**src/rtl/jstk_reader.sv**
```systemverilog
// PmodJSTK poller: periodic 5-byte SPI mode-0 exchange on ck.
// Reduces each 10-bit axis to its top nibble and returns button states.
module jstk_reader #(
    parameter int DIV     = 40,
    parameter int SS_WAIT = 800,
    parameter int GAP     = 400,
    parameter int POLL    = 1600000,
    parameter bit INV_Y   = 1'b0
) (
    input  logic       ck,
    input  logic       on,
    input  logic       miso,
    input  logic [1:0] led,
    output logic       ss,
    output logic       sclk,
    output logic       mosi,
    output logic [3:0] x_joy,
    output logic [3:0] y_joy,
    output logic [2:0] btn,
    output logic       valid,
    output logic       busy
);

    localparam int CM1  = (DIV > GAP) ? DIV : GAP;
    localparam int CMAX = (SS_WAIT > CM1) ? SS_WAIT : CM1;
    localparam int CW   = $clog2(CMAX + 1);
    localparam int PW   = $clog2(POLL + 1);

    localparam logic [CW-1:0] DIV_LAST  = CW'(DIV - 1);
    localparam logic [CW-1:0] WAIT_LAST = CW'(SS_WAIT - 1);
    localparam logic [CW-1:0] GAP_LAST  = CW'(GAP - 1);
    localparam logic [PW-1:0] POLL_LAST = PW'(POLL - 1);

    typedef enum logic [2:0] {
        S_IDLE,
        S_SETUP,
        S_SHIFT,
        S_GAP,
        S_DONE
    } state_t;

    state_t        state_q;
    logic [PW-1:0] poll_q;
    logic [PW-1:0] poll_d;
    logic          start;
    logic [CW-1:0] cnt_q;
    logic [2:0]    bit_q;
    logic [2:0]    idx_q;
    logic [7:0]    tx_q;
    logic [7:0]    rx_q;
    logic [7:0]    rx_d;
    logic [1:0]    xlo_q;
    logic [1:0]    xhi_q;
    logic [1:0]    ylo_q;
    logic [1:0]    yhi_q;
    logic [2:0]    braw_q;
    logic          ss_q;
    logic          sclk_q;
    logic          mosi_q;
    logic          valid_q;
    logic          busy_q;
    logic [3:0]    x_q;
    logic [3:0]    y_q;
    logic [2:0]    btn_q;

    always_comb begin
        start  = (poll_q == POLL_LAST);
        poll_d = start ? '0 : poll_q + 1'b1;
        rx_d   = {rx_q[6:0], miso};
    end

    always_ff @(posedge ck) begin
        if (!on) begin
            poll_q <= '0;
        end else begin
            poll_q <= poll_d;
        end
    end

    always_ff @(posedge ck) begin
        if (!on) begin
            state_q <= S_IDLE;
            cnt_q   <= '0;
            bit_q   <= '0;
            idx_q   <= '0;
            tx_q    <= '0;
            rx_q    <= '0;
            xlo_q   <= '0;
            xhi_q   <= '0;
            ylo_q   <= '0;
            yhi_q   <= '0;
            braw_q  <= '0;
            ss_q    <= 1'b1;
            sclk_q  <= 1'b0;
            mosi_q  <= 1'b0;
            valid_q <= 1'b0;
            busy_q  <= 1'b0;
            x_q     <= 4'd8;
            y_q     <= 4'd8;
            btn_q   <= '0;
        end else begin
            valid_q <= 1'b0;
            unique case (state_q)
                S_IDLE: begin
                    ss_q   <= 1'b1;
                    sclk_q <= 1'b0;
                    if (start) begin
                        state_q <= S_SETUP;
                        ss_q    <= 1'b0;
                        busy_q  <= 1'b1;
                        idx_q   <= '0;
                        cnt_q   <= '0;
                        tx_q    <= {6'b100000, led};
                        mosi_q  <= 1'b1;
                    end
                end
                S_SETUP: begin
                    mosi_q <= tx_q[7];
                    // leaving SETUP is itself the first rising SCLK edge
                    if (cnt_q == WAIT_LAST) begin
                        state_q <= S_SHIFT;
                        sclk_q  <= 1'b1;
                        rx_q    <= rx_d;
                        cnt_q   <= '0;
                        bit_q   <= '0;
                    end else begin
                        cnt_q <= cnt_q + 1'b1;
                    end
                end
                S_SHIFT: begin
                    if (cnt_q == DIV_LAST) begin
                        cnt_q  <= '0;
                        sclk_q <= ~sclk_q;
                        if (!sclk_q) begin
                            rx_q <= rx_d;
                        end else begin
                            tx_q   <= {tx_q[6:0], 1'b0};
                            mosi_q <= tx_q[6];
                            bit_q  <= bit_q + 1'b1;
                            if (bit_q == 3'd7) begin
                                unique case (1'b1)
                                    (idx_q == 3'd0): xlo_q  <= rx_q[7:6];
                                    (idx_q == 3'd1): xhi_q  <= rx_q[1:0];
                                    (idx_q == 3'd2): ylo_q  <= rx_q[7:6];
                                    (idx_q == 3'd3): yhi_q  <= rx_q[1:0];
                                    default:         braw_q <= rx_q[2:0];
                                endcase
                                state_q <= (idx_q == 3'd4) ? S_DONE : S_GAP;
                            end
                        end
                    end else begin
                        cnt_q <= cnt_q + 1'b1;
                    end
                end
                S_GAP: begin
                    if (cnt_q == GAP_LAST) begin
                        state_q <= S_SHIFT;
                        sclk_q  <= 1'b1;
                        rx_q    <= rx_d;
                        cnt_q   <= '0;
                        bit_q   <= '0;
                        idx_q   <= idx_q + 1'b1;
                        tx_q    <= 8'h00;
                        mosi_q  <= 1'b0;
                    end else begin
                        cnt_q <= cnt_q + 1'b1;
                    end
                end
                S_DONE: begin
                    x_q     <= {xhi_q, xlo_q};
                    y_q     <= INV_Y ? ~{yhi_q, ylo_q} : {yhi_q, ylo_q};
                    btn_q   <= braw_q;
                    valid_q <= 1'b1;
                    ss_q    <= 1'b1;
                    busy_q  <= 1'b0;
                    state_q <= S_IDLE;
                end
                default: state_q <= S_IDLE;
            endcase
        end
    end

    assign ss    = ss_q;
    assign sclk  = sclk_q;
    assign mosi  = mosi_q;
    assign x_joy = x_q;
    assign y_joy = y_q;
    assign btn   = btn_q;
    assign valid = valid_q;
    assign busy  = busy_q;

endmodule

```
**config.mk**
```make
export PLATFORM = asap7
export DESIGN_NAME = jstk_reader
export DESIGN_NICKNAME = d
export VERILOG_FILES = /design/src/rtl/jstk_reader.sv
export SDC_FILE = /design/constraint.sdc
export NUM_CORES = 1
export LEC_CHECK = 0
export BUFFER_PORTS_ARGS = -buffer_cell BUFx3_ASAP7_75t_R
export CORE_UTILIZATION = 50
export CORNER = TC
export CTS_BUF_LIST = BUFx8_ASAP7_75t_R
export CTS_CLUSTER_SIZE = 30
export DETAILED_ROUTE_END_ITERATION = 12
export PLACE_DENSITY = 0.69
export SYNTH_ARGS = -nofsm -noshare
export SYNTH_HDL_FRONTEND = slang
export SYNTH_SLANG_ARGS = --single-unit
```
**constraint.sdc**
```tcl
# times in ps, capacitances in fF
create_clock -name ck -period 390 [get_ports ck]
set_clock_uncertainty 20 [all_clocks]
set_input_delay 19.5 -clock ck [delete_from_list [all_inputs] [get_ports ck]]
set_output_delay 19.5 -clock ck [all_outputs]
set_load 1 [all_outputs]
```
**asap7_excerpts/config.mk**
```make
# Excerpt of asap7/config.mk
# A value set with ?= is a default, which the design's own settings replace.
export DONT_USE_CELLS          = *x1p*_ASAP7* *xp*_ASAP7*
export DONT_USE_CELLS          += SDF* ICG*
export IO_PLACER_H             ?= M4
export IO_PLACER_V             ?= M5
export MIN_ROUTING_LAYER       ?= M2
export MIN_CLK_ROUTING_LAYER   ?= M4
export MAX_ROUTING_LAYER       ?= M7
```
**asap7_excerpts/tech.lef**
```lef
# Excerpt of asap7/lef/asap7_tech_1x_201209.lef
LAYER M1
  TYPE ROUTING ;
  DIRECTION VERTICAL ;
  PITCH 0.036 ;
  WIDTH 0.018 ;
END M1
LAYER M2
  TYPE ROUTING ;
  DIRECTION HORIZONTAL ;
  WIDTH 0.018 ;
  PITCH 0.045 0.036 ;
END M2
LAYER M3
  TYPE ROUTING ;
  DIRECTION VERTICAL ;
  PITCH 0.036 ;
  WIDTH 0.018 ;
END M3
LAYER M4
  TYPE ROUTING ;
  DIRECTION HORIZONTAL ;
  PITCH 0.048 ;
  WIDTH 0.024 ;
END M4
LAYER M5
  TYPE ROUTING ;
  DIRECTION VERTICAL ;
  PITCH 0.048 ;
  WIDTH 0.024 ;
END M5
LAYER M6
  TYPE ROUTING ;
  DIRECTION HORIZONTAL ;
  PITCH 0.064 ;
  WIDTH 0.032 ;
END M6
LAYER M7
  TYPE ROUTING ;
  DIRECTION VERTICAL ;
  PITCH 0.064 ;
  WIDTH 0.032 ;
  TYPE ROUTING ;
  DIRECTION VERTICAL ;
END M7
# Excerpt of asap7/lef/asap7sc7p5t_28_R_1x_220121a.lef
SITE asap7sc7p5t
  CLASS CORE ;
  SIZE 0.054 BY 0.270 ;
END asap7sc7p5t
```
**asap7_excerpts/setRC.tcl**
```tcl
# Excerpt of asap7/setRC.tcl
# Resistance in kohm and capacitance in fF, per um of wire. Final timing uses extracted values instead.
set_layer_rc -layer M2 -resistance 4.62311E-02 -capacitance 1.84542E-01
set_layer_rc -layer M3 -resistance 3.63251E-02 -capacitance 1.53955E-01
set_layer_rc -layer M4 -resistance 2.03083E-02 -capacitance 1.89434E-01
set_layer_rc -layer M5 -resistance 1.93005E-02 -capacitance 1.71593E-01
set_layer_rc -layer M6 -resistance 1.18619E-02 -capacitance 1.76146E-01
set_layer_rc -layer M7 -resistance 1.25311E-02 -capacitance 1.47030E-01
set_wire_rc -signal -resistance 3.23151E-02 -capacitance 1.73323E-01
set_wire_rc -clock -resistance 5.13971E-02 -capacitance 1.44549E-01
```
**asap7_excerpts/cells.lib**
```liberty
/* Parts of the Liberty data used for synthesis and timing (excerpt, values as in the source). It
   holds, for a selection of cell families, the type with the most instances after synthesis of run
   1. Some cells of the worst setup path after synthesis of run 1 are included. Some of that path's
   arcs have their delay table, with only the index points near the path's slews and loads. Where
   several tables fit an arc's edges, the slowest sets its delay; tables that set no delay on this
   path are left out. The other tables are samples, cut to their first index points. All files have
   the units and conditions of the first. Other cells, attributes and tables are omitted. */
/* asap7/lib/NLDM/asap7sc7p5t_AO_RVT_TT_nldm_211120.lib.gz */
library (asap7sc7p5t_AO_RVT_TT_nldm_211120) {
  delay_model : table_lookup;
  capacitive_load_unit (1,ff);
  leakage_power_unit : "1pW";
  time_unit : "1ps";
  voltage_unit : "1V";
  nom_temperature : 25;
  nom_voltage : 0.7;
  operating_conditions (PVT_0P7V_25C) {
    process : 1;
    temperature : 25;
    voltage : 0.7;
  }
  lu_table_template (delay_template_7x7_x1) {
    variable_1 : input_net_transition;
    variable_2 : total_output_net_capacitance;
  }
  cell (AOI22x1_ASAP7_75t_R) {
    area : 0.1458;
    pin (Y) {
      direction : output;
      function : "(!A1 * !B1) + (!A1 * !B2) + (!A2 * !B1) + (!A2 * !B2)";
      max_capacitance : 46.08;
      timing () {
        related_pin : "A2";
        timing_sense : negative_unate;
        timing_type : combinational;
        when : "(A1 * !B1 * B2)";
        cell_rise (delay_template_7x7_x1) {
          index_1 ("10, 20");
          index_2 ("2.88, 5.76, 11.52");
          values ( \
            "21.5058, 32.812, 55.1667", \
            "24.661, 35.9569, 58.3573" \
          );
        }
      }
    }
    pin (A1) {
      direction : input;
      capacitance : 1.07125;
      rise_capacitance : 1.07125;
      fall_capacitance : 1.05369;
    }
    pin (A2) {
      direction : input;
      capacitance : 1.20547;
      rise_capacitance : 1.20541;
      fall_capacitance : 1.20547;
    }
    pin (B1) {
      direction : input;
      capacitance : 0.977455;
      rise_capacitance : 0.977455;
      fall_capacitance : 0.976512;
    }
    pin (B2) {
      direction : input;
      capacitance : 1.12135;
      rise_capacitance : 1.10734;
      fall_capacitance : 1.12135;
    }
  }
}
/* asap7/lib/NLDM/asap7sc7p5t_INVBUF_RVT_TT_nldm_220122.lib.gz */
library (asap7sc7p5t_INVBUF_RVT_TT_nldm_211120) {
  lu_table_template (delay_template_7x7_x1) {
    variable_1 : input_net_transition;
    variable_2 : total_output_net_capacitance;
  }
  cell (BUFx6f_ASAP7_75t_R) {
    area : 0.1458;
    pin (Y) {
      direction : output;
      function : "A";
      max_capacitance : 184.32;
      timing () {
        related_pin : "A";
        timing_sense : positive_unate;
        timing_type : combinational;
        cell_rise (delay_template_7x7_x1) {
          index_1 ("5, 10, 20");
          index_2 ("2.88, 5.76, 11.52, 23.04");
          values ( \
            "14.6889, 17.1104, 21.3629, 29.3102", \
            "16.4199, 18.8364, 23.095, 31.0416", \
            "19.7255, 22.1322, 26.3731, 34.3126" \
          );
        }
      }
    }
    pin (A) {
      direction : input;
      capacitance : 1.20287;
      rise_capacitance : 1.20169;
      fall_capacitance : 1.20287;
    }
  }
  cell (INVx1_ASAP7_75t_R) {
    area : 0.04374;
    leakage_power () {
      value : 51.1588;
    }
    pin (Y) {
      direction : output;
      function : "!A";
      max_capacitance : 46.08;
    }
    pin (A) {
      direction : input;
      capacitance : 0.619928;
      rise_capacitance : 0.619928;
      fall_capacitance : 0.619647;
    }
  }
}
/* asap7/lib/NLDM/asap7sc7p5t_SEQ_RVT_TT_nldm_220123.lib */
library (asap7sc7p5t_SEQ_RVT_TT_nldm_220123) {
  power_lut_template (passive_power_template_7x1) {
    variable_1 : input_transition_time;
  }
  cell (DFFHQNx1_ASAP7_75t_R) {
    area : 0.2916;
    leakage_power () {
      value : 229.737;
    }
    pin (QN) {
      direction : output;
      function : "IQN";
      max_capacitance : 46.08;
    }
    pin (CLK) {
      direction : input;
      capacitance : 0.474736;
      rise_capacitance : 0.474467;
      fall_capacitance : 0.474736;
      internal_power () {
        when : "(!D * !QN)";
        fall_power (passive_power_template_7x1) {
          index_1 ("5, 10");
          values ( \
            "0.573837, 0.570405" \
          );
        }
      }
    }
    pin (D) {
      direction : input;
      capacitance : 0.558822;
      rise_capacitance : 0.558822;
      fall_capacitance : 0.555706;
    }
    ff (IQN,IQNN) {
      clocked_on : "CLK";
      next_state : "!D";
    }
  }
}
/* asap7/lib/NLDM/asap7sc7p5t_SIMPLE_RVT_TT_nldm_211120.lib.gz */
library (asap7sc7p5t_SIMPLE_RVT_TT_nldm_211120) {
  lu_table_template (delay_template_7x7_x1) {
    variable_1 : input_net_transition;
    variable_2 : total_output_net_capacitance;
  }
  cell (AND3x1_ASAP7_75t_R) {
    area : 0.08748;
    leakage_power () {
      value : 100.76;
    }
    pin (Y) {
      direction : output;
      function : "(A * B * C)";
      max_capacitance : 46.08;
      timing () {
        related_pin : "A";
        timing_sense : positive_unate;
        timing_type : combinational;
        cell_rise (delay_template_7x7_x1) {
          index_1 ("40, 80");
          index_2 ("0.72, 1.44");
          values ( \
            "30.938, 34.7693", \
            "37.527, 41.366" \
          );
        }
      }
    }
    pin (A) {
      direction : input;
      capacitance : 0.589755;
      rise_capacitance : 0.589102;
      fall_capacitance : 0.589755;
    }
    pin (B) {
      direction : input;
      capacitance : 0.553015;
      rise_capacitance : 0.553015;
      fall_capacitance : 0.541101;
    }
    pin (C) {
      direction : input;
      capacitance : 0.55229;
      rise_capacitance : 0.55229;
      fall_capacitance : 0.539277;
    }
  }
  cell (NAND2x1_ASAP7_75t_R) {
    area : 0.08748;
    leakage_power () {
      value : 91.2355;
    }
    pin (Y) {
      direction : output;
      function : "(!A) + (!B)";
      max_capacitance : 46.08;
    }
    pin (A) {
      direction : input;
      capacitance : 0.990183;
      rise_capacitance : 0.990183;
      fall_capacitance : 0.953971;
    }
    pin (B) {
      direction : input;
      capacitance : 0.990331;
      rise_capacitance : 0.988843;
      fall_capacitance : 0.990331;
    }
  }
  cell (OR3x1_ASAP7_75t_R) {
    area : 0.08748;
    pin (Y) {
      direction : output;
      function : "(A) + (B) + (C)";
      max_capacitance : 46.08;
      timing () {
        related_pin : "A";
        timing_sense : positive_unate;
        timing_type : combinational;
        cell_fall (delay_template_7x7_x1) {
          index_1 ("40, 80");
          index_2 ("1.44, 2.88, 5.76");
          values ( \
            "38.7962, 44.7739, 55.0552", \
            "47.0516, 53.1983, 63.8639" \
          );
        }
      }
    }
    pin (A) {
      direction : input;
      capacitance : 0.591509;
      rise_capacitance : 0.591509;
      fall_capacitance : 0.589412;
    }
    pin (B) {
      direction : input;
      capacitance : 0.553062;
      rise_capacitance : 0.541743;
      fall_capacitance : 0.553062;
    }
    pin (C) {
      direction : input;
      capacitance : 0.553348;
      rise_capacitance : 0.540973;
      fall_capacitance : 0.553348;
    }
  }
}
```
== Cells and area after synthesis of run 1, for the excerpt's cell types ==
{| class="wikitable"
|+ Cells by type
! library cell !! count !! area (um^2)
|-
| DFFHQNx1 || 83 || 24.203
|-
| INVx1 || 49 || 2.143
|-
| NAND2x1 || 45 || 3.937
|-
| AND3x1 || 38 || 3.324
|-
| OR3x1 || 14 || 1.225
|-
| AOI22x1 || 3 || 0.437
|-
| BUFx6f || 1 || 0.146
|-
| other types (27) || 177 || 19.727
|-
| total || 410 || 55.142
|}

== Slew, load and delay along the worst setup path after synthesis of run 1 ==
No wires, ideal clock.

* Path kind: register to register
* Launch clock arrival: 0.0 ps

{| class="wikitable"
|+ Arcs
! library cell !! arc !! transitions !! input transition (ps) !! fanout !! output load (fF) !! arc delay (ps) !! arrival at the output (ps)
|-
| DFFHQNx1 || CLK to QN || rise to fall || 0.0 || 6 || 4.27 || 63.2 || 63.2
|-
| OR3x1 || A to Y || fall to fall || 43.8 || 4 || 2.64 || 44.6 || 107.8
|-
| OR5x1 || E to Y || fall to fall || 25.2 || 1 || 0.63 || 48.7 || 156.5
|-
| BUFx3 || A to Y || fall to fall || 15.6 || 7 || 4.62 || 24.9 || 181.4
|-
| AOI22x1 || A2 to Y || fall to rise || 15.1 || 5 || 3.94 || 27.3 || 208.7
|-
| AND3x1 || A to Y || rise to rise || 44.3 || 1 || 1.20 || 34.2 || 242.9
|-
| BUFx6f || A to Y || rise to rise || 17.7 || 8 || 9.26 || 23.9 || 266.8
|-
| BUFx12f || A to Y || rise to rise || 17.9 || 10 || 5.67 || 19.5 || 286.3
|-
| NAND2x1 || B to Y || rise to fall || 9.5 || 1 || 0.39 || 7.0 || 293.3
|-
| OA211x2 || B to Y || fall to fall || 8.5 || 1 || 0.56 || 33.8 || 327.1
|}

* Data arrival time: 327.1 ps
* Data required time: 363.2 ps
* Slack: 36.1 ps

==> metrics.md, run 1 <==
| Metric | Value |
|---|---|
| Outcome | completed |
| Slew Limit Fails | 0 |
| Required @ worst endpoint | roughly 420 ps |
| Sequential Area | ~24 sq um |
| PortBufs | 20 |
| Die height | roughly 13 um |
| RSZ-0062 raised after global routing | false |
| # resized after CTS | 0 |
| Worst Tran Pin Value | 139.9 ps |
| 1st-iter DRT viols | 138 |
| CP max stage delay | ~73 ps |
| CTS tree | done |
| Fmax | approximately 2600 MHz |
| Largest net degree at the start of global routing | 58 |
| Drt via density | ~7.1 |
| Power per cell area | 10840 nW/um^2 |
| Setup_tns | 0 ps |
| CTS Buf Count | 9 |
| XOR/XNOR Fraction of Synth Area | 2.062% |
| CP Capture Type | register |
| Share of cells above drive strength 1 | around 28% |
| Sequential-to-total area share from yosys stat | roughly 44% |
| Final nets | 446 |
| Initial DRT Pass Iterations | 4 |
| Core area | around 110 sq um |
| Die ar. | about 160 sq um |
| Mapped Cells | a little over 400 |
| Post-DRT Antenna Nets | 0 |
| Simple-gate portion of the synthesized area | roughly 26% |
| Number of diodes | 0 |
| Area Growth Syn to Fin | 10.81% |
| Worst-skew pair later-pin latency | between 50 and 60 ps |
| Dpl ws | between 15 and 20 ps |
| Commonest non-fill, non-tap cell in the layout | DFFHQNx1 |
| Worst-path fanout max | 17 |
| Max_slew headroom | 56.28% |
| Fillers | between 500 and 600 |
| Synth Register Bits | 83 |
| Initial Util | a little over 50% |
| Multi-input gate area | ~27 sq um |
| Worst path buffer plus inverter count | 1 |
| Largest family of logic cells by synthesized area | simple AND/OR/NAND/NOR gates |
| Syn avg cell area | 0.1345 sq um |
| Io pins | 21 |
| Critical path launch point type | register |
| First-pass GRT wire length | 1.527 mm |
| CTS Sinks | 83 |
| Clock root buffer | BUFx8 |
| Yosys warns | 1 |
| Period utilization | a little over nine tenths |
| Adder-Cell Fraction of Synth Area | 0% |
| GRT overflow | 0 |
| Post-synth ARST share | 0% |
| Wire per inst | approximately 1.7 um |
| Wl on M2 | around 380 um |
| Critical-path top delay cell | OR5x1 |
| Dpl hpwl | 645.1 um |
| Final hold violations | 0 |
| DIE WIDTH | about 13 um |
| Worst path cell trace | OR3x1 > OR5x1 > AOI22x1 > AND3x1 > BUFx3 > NAND2x1 > OA211x2 |
| CTS H-tree lvls | 3 |
| Post-layout minimum cycle time | about 380 ps |
| Setup CP Type | register to register |
| Family with the most delay on the worst path | simple AND/OR/NAND/NOR gates |
| Final setup violation count | 0 |
| Routed wl M3 | about 460 um |
| PnR worst setup slack | roughly 11 ps |
| Complex-gate fraction of the synthesized area | 21.44% |
| Gr usage total | under 10% |
| Syn nets | a little over 400 |
| Netlist cell types | 34 |
| Via count | 3694 |
| Worst EP arrival | between 400 and 500 ps |
| Total power | between 0.0006 and 0.0007 W |
| DRC Markers | 0 |
| Clock transition at path regs | approximately 18 ps |
| Min-Delay Path Class | input port to register |
| Leak | approximately 57 nW |
| Ys flop type | DFFHQNx1 |
| Routability congestion estimate | roughly 0.58 |
| Drt total wl | slightly above 900 um |
| Maximum root-to-sink buffer count | 2 |
| Worst VDD drop | 4036 uV |
| Syn Std Cell Area | between 50 and 60 sq um |
| M4 routed WL | roughly 56 um |
| Max cap viols | 0 |
| # rows | 38 |
| Vias in the first global route | 3438 |
| Most frequent cells in the layout | 83 x DFFHQNx1, 50 x INVx1, 45 x NAND2x1 |
[layer usage]
| metal | global-route usage, % | vias up | share of wire, % |
|---|---|---|---|
| M1 | - | 1509 | - |
| M2 | 17.60 | 2022 | 42 |
| M3 | 14.94 | 144 | 50 |
| M4 | 2.094 | 19 | 6.1 |
| M5 | 2.139 | 0 | 1.6 |
| M6 | 0 | 0 | 0 |
| M7 | 0 | - | 0 |
[kinds of logic (layout without fill, tap and decap cells)]
kind of cell	after synthesis	in the layout
simple gates	153	153
buf+inv	67	103
xor+xnor	7	7
compound gates	100	100
flops	83	83
[cell usage after synthesis, types with 2 or more instances]
cell type,count,area share (%)
AOI21x1,5,1.1
BUFx2,13,1.7
AO32x1,9,1.9
OAI21x1,15,3.2
AO221x1,2,0.53
AO21x1,10,1.6
AND2x2,9,1.4
INVx1,49,3.9
AND4x1,7,1.3
OA211x2,29,6.1
OR2x2,10,1.6
DFFHQNx1,83,44
NAND2x1,45,7.1
XOR2x2,5,1.5
NAND3x1,3,0.87
OR4x1,7,1.3
OR3x1,14,2.2
BUFx3,2,0.32
AND3x1,38,6.0
OAI22x1,9,2.4
OA21x2,15,2.8
AOI22x1,3,0.79
OR5x1,10,2.1
NOR2x1,8,1.3
[path summary, 6_finish.rpt]
kind,start,to,slack [ps],depth (start not counted)
setup / recovery,cnt_q[0],rx_q[0],11,7
hold / removal,on,poll_q[1],0.3,2
hold reg to reg,x_joy[1],x_joy[1],33,1
setup reg to reg,cnt_q[0],rx_q[0],11,7
[power by group]
part | internal [W] | switching, W | leakage [nW]
clock network | 0.0000858 | 0.0000924 | 2.74
registers | 0.000291 | 0.0000151 | 18.2
logic | 0.0000787 | 0.0000997 | 36.3
total | 0.000455 | 0.000207 | 57.3
[per-stage QoR]
stage / hold slack (ps) / instances / utilization (%) / cell area [sq um]
after floorplan: 21.17 / 410 / - / 55.14
after global placement: 32.60 / 502 / 54.88 / 58.68
after detailed placement: 32.74 / 502 / 54.88 / 58.68
after CTS: 0.2436 / 521 / 57.06 / 61.02
after global routing: 4.578 / 522 / 57.14 / 61.10
final: 0.2707 / 522 / 57.14 / 61.10
[flip-flops by register name (all words and copies together) (netlist names), 3 cells and up]
signal   count
bit_q        3
braw_q       3
btn          3
cnt_q       10
idx_q        3
poll_q      21
rx_q         8
state_q      3
tx_q         8
x_joy        4
y_joy        4
[final cells by class]
| class | instances | share of cell area [%] |
|---|---|---|
| clock inverter | 7 | 0.8828 |
| tap | 76 | 3.627 |
| timing repair buffer | 38 | 5.369 |
| sequential | 83 | 39.61 |
| multi-input combinational | 260 | 44.43 |
| inverter | 49 | 3.508 |
| clock buffer | 9 | 2.577 |
[timing repair]
| item | CTS | global route |
|---|---|---|
| endpoints found under the setup margin | 0 | 6 |
| hold buffers | 3 | 0 |
| setup buffers | 0 | 1 |
| hold endpoints to repair | 3 | 0 |
Note: power is estimated with default switching activity, not from simulation.
==> run 2, diff against run 1 <==
- ABC_AREA: unset -> 1
- GPL_ROUTABILITY_DRIVEN: unset -> 0
==> run 2 against run 1 <==
Net effect:
- hold slack better by 1.3 ps
- clock-buffer cell count stayed put
- register-to-register slack better by 20 ps
- critical path depth is 2 higher
- largest power group unchanged
- power is 0.54% lower
- area after synthesis is 19% higher
- worst setup slack better by 20 ps
- critical endpoint unchanged
- highest routed layer unchanged
- combinational power is 5% lower
- routed wire length is 14% higher
- critical path type unchanged
- synthesized cell count is 27% higher
- via count is 11% higher
==> metrics.md, run 2 <==
| Metric | Value |
|---|---|
| Dpl hpwl | 782.8 um (+21%) |
| CTS H-tree lvls | 3 (unchanged) |
| Drt total wl | 1.037 mm (+14%) |
| Io pins | 21 (unchanged) |
| Setup_tns | 0 ps (unchanged) |
| Post-synth ARST share | 0% (unchanged) |
| Commonest non-fill, non-tap cell in the layout | INVx1 |
| Gr usage total | 7.579% (+0.042 points) |
| CTS Sinks | 83 (unchanged) |
| Area Growth Syn to Fin | 9.031% |
| Power per cell area | 9176 nW/um^2 (-15%) |
| First-pass GRT wire length | 1.790 mm (+17%) |
| Largest area contributor in the netlist | DFFHQNx1 |
| DRC Markers | 0 (unchanged) |
| Max cap viols | 0 (unchanged) |
| Critical path endpoint | rx_q[0] |
| M4 routed WL | 60 um (+7.1%) |
| Critical path launch point type | register |
| Ys flop type | DFFHQNx1 |
| Via count | 4115 (+11%) |
| Syn avg cell area | 0.1264 sq um (-6.0%) |
| Worst VDD drop | 2668 uV (-34%) |
| Routed wl M3 | 524 um (+14%) |
| Biggest register | poll_q |
| Worst-skew pair later-pin latency | 55 ps (about the same) |
| Wire per inst | 1.623 um (-7.2%) |
| Largest regs | poll_q x21, cnt_q x10 |
| Share of the synthesized area in the top cell type | 36.74% (-7.2 points) |
| GRT overflow | 0 (unchanged) |
| Drt via density | 6.440 (-9.0%) |
| Simple-gate portion of the synthesized area | 32.12% (+6.4 points) |
| Required @ worst endpoint | 412 ps (-6 ps) |
| # rows | 42 (+11%) |
| Reg-to-reg slack, setup | 31 ps (+20 ps) |
| Most frequent cell after synthesis | INVx1 |
| Sequential-to-total area share from yosys stat | 36.74% (-7.2 points) |
| Wl on M2 | 428 um (+12%) |
| Core area | 129.8 sq um (+21%) |
| 1st-iter DRT viols | 67 (-51%) |
| Core Util, Final | 55.32% (-1.8 points) |
| Final setup violation count | 0 (unchanged) |
| Fillers | 671 (+22%) |
| XOR/XNOR Fraction of Synth Area | 0.9739% (-1.1 points) |
| CP Capture Type | register |
| Vias in the first global route | 4053 (+18%) |
| Share of cells above drive strength 1 | 18.20% (-9.6 points) |
| Largest family of logic cells by synthesized area | simple AND/OR/NAND/NOR gates |
| Syn nets | 526 (+27%) |
| Max reg flops | 21 (unchanged) |
| Final hold violations | 0 (unchanged) |
| Post-layout minimum cycle time | 359.2 ps (-19.53 ps) |
| PortBufs | 20 (unchanged) |
| Period utilization | 92.10% (-5.0 points) |
| Fmax | 2784 MHz (+5.4%) |
| Complex-gate fraction of the synthesized area | 21.31% (-0.13 points) |
| Final nets | 555 (+24%) |
| Largest cells by area after synthesis | DFFHQNx1 37%, NAND3x1 7.3%, AOI21x1 7.3% |
| Reg2reg end | rx_q[0] |
| CTS Buf Count | 9 (unchanged) |
| Worst Tran Pin Value | 109.8 ps (-30.09 ps) |
| Mapped Cells | 521 (+27%) |
| Min-Delay Path Class | input port to register |
| PnR worst setup slack | 30.81 ps (+19.53 ps) |
| Number of diodes | 0 (unchanged) |
| RSZ-0062 raised after global routing | false |
| Setup CP Type | register to register |
| Adder-Cell Fraction of Synth Area | 0% (unchanged) |
| Slew Limit Fails | 0 (unchanged) |
| Initial DRT Pass Iterations | 4 (unchanged) |
| Most frequent cells in the layout | 86 x INVx1, 83 x DFFHQNx1, 52 x NOR2x1 |
| Worst-path fanout max | 13 (-4) |
| Clock transition at path regs | 18 ps (about the same) |
| Outcome | completed |
| Clock root buffer | BUFx8 |
| Die height | 13.48 um (+7.8%) |
| Worst R2R Start | state_q[1] |
| Yosys warns | 1 (unchanged) |
| CP startpoint | state_q[1] |
| Netlist cell types | 34 (unchanged) |
| DIE WIDTH | 13.48 um (+7.8%) |
| Post-DRT Antenna Nets | 0 (unchanged) |
| # resized after CTS | 0 (unchanged) |
| Maximum root-to-sink buffer count | 2 (unchanged) |
| Worst EP arrival | 381 ps (-25 ps) |
| Worst Reg-to-Reg Cells | 9 (+2) |
| Max_slew headroom | 65.69% (+9.4 points) |
| Top routing layer in use | M5 |
| CTS tree | done |
| Largest net degree at the start of global routing | 26 (-55%) |
| Initial Util | 50.74% (-0.83 points) |
| Dpl ws | 45.57 ps (+28.72 ps) |
| Syn Std Cell Area | 65.87 sq um (+19%) |
| Worst Min Path Start | on |
| Leak | 64.49 nW (+13%) |
| Die ar. | 181.7 sq um (+16%) |
| Synth Register Bits | 83 (unchanged) |
| Post-synth top cells | 86 x INVx1, 83 x DFFHQNx1, 52 x NOR2x1 |
[run 2: layout make-up]
class                           count  area (sq um)  share of cell area (%)
Tap cell                           84         2.449                   3.410
Inverter                           91         4.112                   5.725
Multi-Input combinational cell    332         35.84                   49.90
Timing Repair Buffer               33         2.799                   3.898
Sequential cell                    83         24.20                   33.70
Clock buffer                        9         1.575                   2.192
Clock inverter                      7        0.8456                   1.177
[run 2: logic make-up after synthesis]
group                  Yosys count
flip-flops                      83
AO/OA/AOI/OAI                  126
AND/OR/NAND/NOR                202
XOR/XNOR                         4
buffers and inverters          106
[run 2: what timing repair did]
item / CTS / global route
setup buffers: 0 / 0
hold buffers: 6 / 0
hold endpoints to repair: 22 / 0
[run 2: metal layers]
metal,up-vias,track usage (%)
M5,0,2.470
M3,130,15.85
M1,1754,-
M2,2207,16.71
M7,-,0
M6,0,0
M4,24,1.833
[run 2: worst min-delay path by stage]
stage               to  cells after the start
6_report            ss                      3
5_1_grt             ss                      3
4_1_cts             ss                      3
3_5_place_dp   rx_q[0]                      3
3_3_place_gp   rx_q[0]                      3
2_1_floorplan  rx_q[0]                      2
[run 2: per-stage QoR]
stage / cell area (sq um) / instances / total power, W / hold slack (ps)
floorplan: 65.87 / 521 / 0.0004654 / 6.178
global route: 71.82 / 639 / 0.0006794 / 6.575
global placement: 68.96 / 617 / 0.0004783 / 24.50
finish: 71.82 / 639 / 0.0006590 / 1.613
CTS: 71.82 / 639 / 0.0006621 / 2.582
detailed placement: 68.96 / 617 / 0.0004810 / 25.07
[run 2: report_power, final]
group	internal [W]	switching [W]	total, W
clock network	0.0000880	0.0000990	0.000187
registers	0.000286	0.0000177	0.000303
logic	0.0000521	0.000117	0.000169
total	0.000426	0.000233	0.000659
[run 2: critical path: stages, from the launching register on]
cell and delay (ps):
DFFHQNx1 80, INVx4 21, AND3x1 39, OAI21x1 30
NAND2x2 26, NOR2x2 29, NAND2x2 44, OAI21x1 16
BUFx2 25, AOI21x1 11
==> run 3, diff against run 2 <==
- PLACE_DENSITY: 0.69 -> unset
- PLACE_DENSITY_LB_ADDON: unset -> 0.3
==> run 3 against run 2 <==
Net effect:
- clock power about the same
- sequential power about the same
- routed wire length up 0.29%
- final area down 0.37%
- worst setup slack worse by 6.0 ps
- non-clock buffer count down 1
- sequential cell count unchanged
- die area unchanged
- critical path type unchanged
- critical endpoint unchanged
- highest routed layer unchanged
==> metrics.md, run 3 (synthesis gave the netlist of run 2 again) <==
| Metric | Value |
|---|---|
| Worst VDD drop | 3368 uV (+26%) |
| Io pins | 21 (unchanged) |
| Via count | 4116 (+0.024%) |
| First-pass GRT wire length | 1.757 mm (-1.8%) |
| Final nets | 554 (-0.18%) |
| Core Util, Final | 55.12% (-0.20 points) |
| Cts hold-fix bufs | 6 (unchanged) |
| Most frequent cells in the layout | 87 x INVx1, 83 x DFFHQNx1, 52 x NOR2x1 |
| Setup_tns | 0 ps (unchanged) |
| Slew Limit Fails | 0 (unchanged) |
| Drt via density | 6.451 (+0.18%) |
| Reg-to-reg slack, setup | 25 ps (-6 ps) |
| Wire per inst | 1.630 um (+0.45%) |
| Post-layout minimum cycle time | 365.2 ps (+6.031 ps) |
| # rows | 42 (unchanged) |
| CTS Sinks | 83 (unchanged) |
| DIE WIDTH | 13.48 um (unchanged) |
| Worst EP arrival | 386 ps (+5 ps) |
| Drt total wl | 1.040 mm (+0.29%) |
| Reg2reg end | rx_q[0] |
| Biggest register | poll_q |
| Number of diodes | 0 (unchanged) |
| Critical path launch point type | register |
| Power per cell area | 9255 nW/um^2 (+0.86%) |
| Vias in the first global route | 3933 (-3.0%) |
| Largest net degree at the start of global routing | 26 (unchanged) |
| Post-route cell area | 71.56 sq um (-0.37%) |
| Worst R2R Start | state_q[1] |
| CTS Buf Count | 9 (unchanged) |
| Core area | 129.8 sq um (unchanged) |
| RSZ-0062 raised after global routing | false |
| Worst Min Path Start | on |
| WHS | 4.185 ps (+2.572 ps) |
| Post-CTS Setup Repair Bufs | 0 (unchanged) |
| Worst-skew pair later-pin latency | 55 ps (about the same) |
| Gr usage total | 7.473% (-0.11 points) |
| Outcome | completed |
| Post-DRT Antenna Nets | 0 (unchanged) |
| Worst-path fanout max | 13 (unchanged) |
| 1st-iter DRT viols | 50 (-25%) |
| Dpl hpwl | 762.9 um (-2.5%) |
| Final setup violation count | 0 (unchanged) |
| Die height | 13.48 um (unchanged) |
| CTS H-tree lvls | 3 (unchanged) |
| GRT overflow | 0 (unchanged) |
| Required @ worst endpoint | 411 ps (about the same) |
| Final hold violations | 0 (unchanged) |
| Worst Tran Pin Value | 110.5 ps (+0.6619 ps) |
| Period utilization | 93.65% (+1.5 points) |
| Initial DRT Pass Iterations | 3 (-1) |
| Setup CP Type | register to register |
| Leak | 64.45 nW (about the same) |
| Clock transition at path regs | 17 ps (about the same) |
| Max reg flops | 21 (unchanged) |
| Initial Util | 50.74% (unchanged) |
| CP Capture Type | register |
| Clock root buffer | BUFx8 |
| Min-Delay Path Class | input port to register |
| Placed cell areas | 68.88 sq um (-0.13%) |
| Area Growth Syn to Fin | 8.633% |
| Worst Hold Depth | 3 (unchanged) |
| # resized after CTS | 0 (unchanged) |
| Commonest non-fill, non-tap cell in the layout | INVx1 |
| Die ar. | 181.7 sq um (unchanged) |
| Largest regs | poll_q x21, cnt_q x10 |
| Share of cells above drive strength 1 | 17.87% (-0.33 points) |
| Maximum root-to-sink buffer count | 2 (unchanged) |
| Hold Path End | ss |
| CTS tree | done |
| Worst Reg-to-Reg Cells | 9 (unchanged) |
| Max cap viols | 0 (unchanged) |
| DRC Markers | 0 (unchanged) |
| Max_slew headroom | 65.48% (-0.21 points) |
| PortBufs | 20 (unchanged) |
| Fmax | 2738 MHz (-1.7%) |
run 3: final cells by class:
| cell class | count | area, sq um |
|---|---|---|
| repair buffers | 32 | 2.712 |
| multi-input cells | 332 | 35.84 |
| well taps | 84 | 2.449 |
| clock inverters | 6 | 0.4957 |
| inverters | 91 | 4.112 |
| fillers | 678 | 58.26 |
| flip-flops and latches | 83 | 24.20 |
| clock buffers | 10 | 1.750 |
run 3: routing by layer:
| metal | share of wire, % | vias to the layer above | GRT usage [%] | routed length (um) |
|---|---|---|---|---|
| M2 | 42 | 2215 | 16.90 | 437 |
| M3 | 50 | 124 | 15.16 | 520 |
| M1 | - | 1752 | - | - |
| M5 | 2.5 | 0 | 2.585 | 26 |
| M6 | 0 | 0 | 0 | 0 |
| M7 | 0 | - | 0 | 0 |
| M4 | 5.4 | 25 | 1.788 | 56 |
run 3: how the worst max path moves through the flow:
stage               startpoint      end  slack, ps  depth (start not counted)
floorplan           state_q[1]  rx_q[2]         69                         10
global placement    state_q[1]  rx_q[3]         42                          8
detailed placement  state_q[1]  rx_q[3]         38                          8
CTS                 state_q[1]  rx_q[0]         29                          9
global route        state_q[1]  rx_q[0]         12                          9
finish              state_q[1]  rx_q[0]         25                          9
run 3: critical path, cell delays in order, from the launching register on:
cell      delay [ps]
DFFHQNx1          81
INVx4             21
AND3x1            41
OAI21x1           31
NAND2x2           27
NOR2x2            30
NAND2x2           45
OAI21x1           16
BUFx2             24
AOI21x1           11
run 3: report_power, final:
part           leakage (nW)  switching [W]  total, W  internal [W]
clock                  2.95      0.0000956  0.000190     0.0000942
sequential             18.2      0.0000177  0.000303      0.000286
combinational          43.3       0.000117  0.000169     0.0000519
total                  64.5       0.000230  0.000662      0.000432
run 3: through the flow:
step | instances | setup slack, ps | total power [W]
finish | 638 | 24.78 | 0.0006623
global route | 638 | 12.38 | 0.0006830
CTS | 638 | 29.07 | 0.0006657
detailed placement | 616 | 38.48 | 0.0004811
global placement | 616 | 42.01 | 0.0004789
floorplan | 521 | 69.12 | 0.0004654
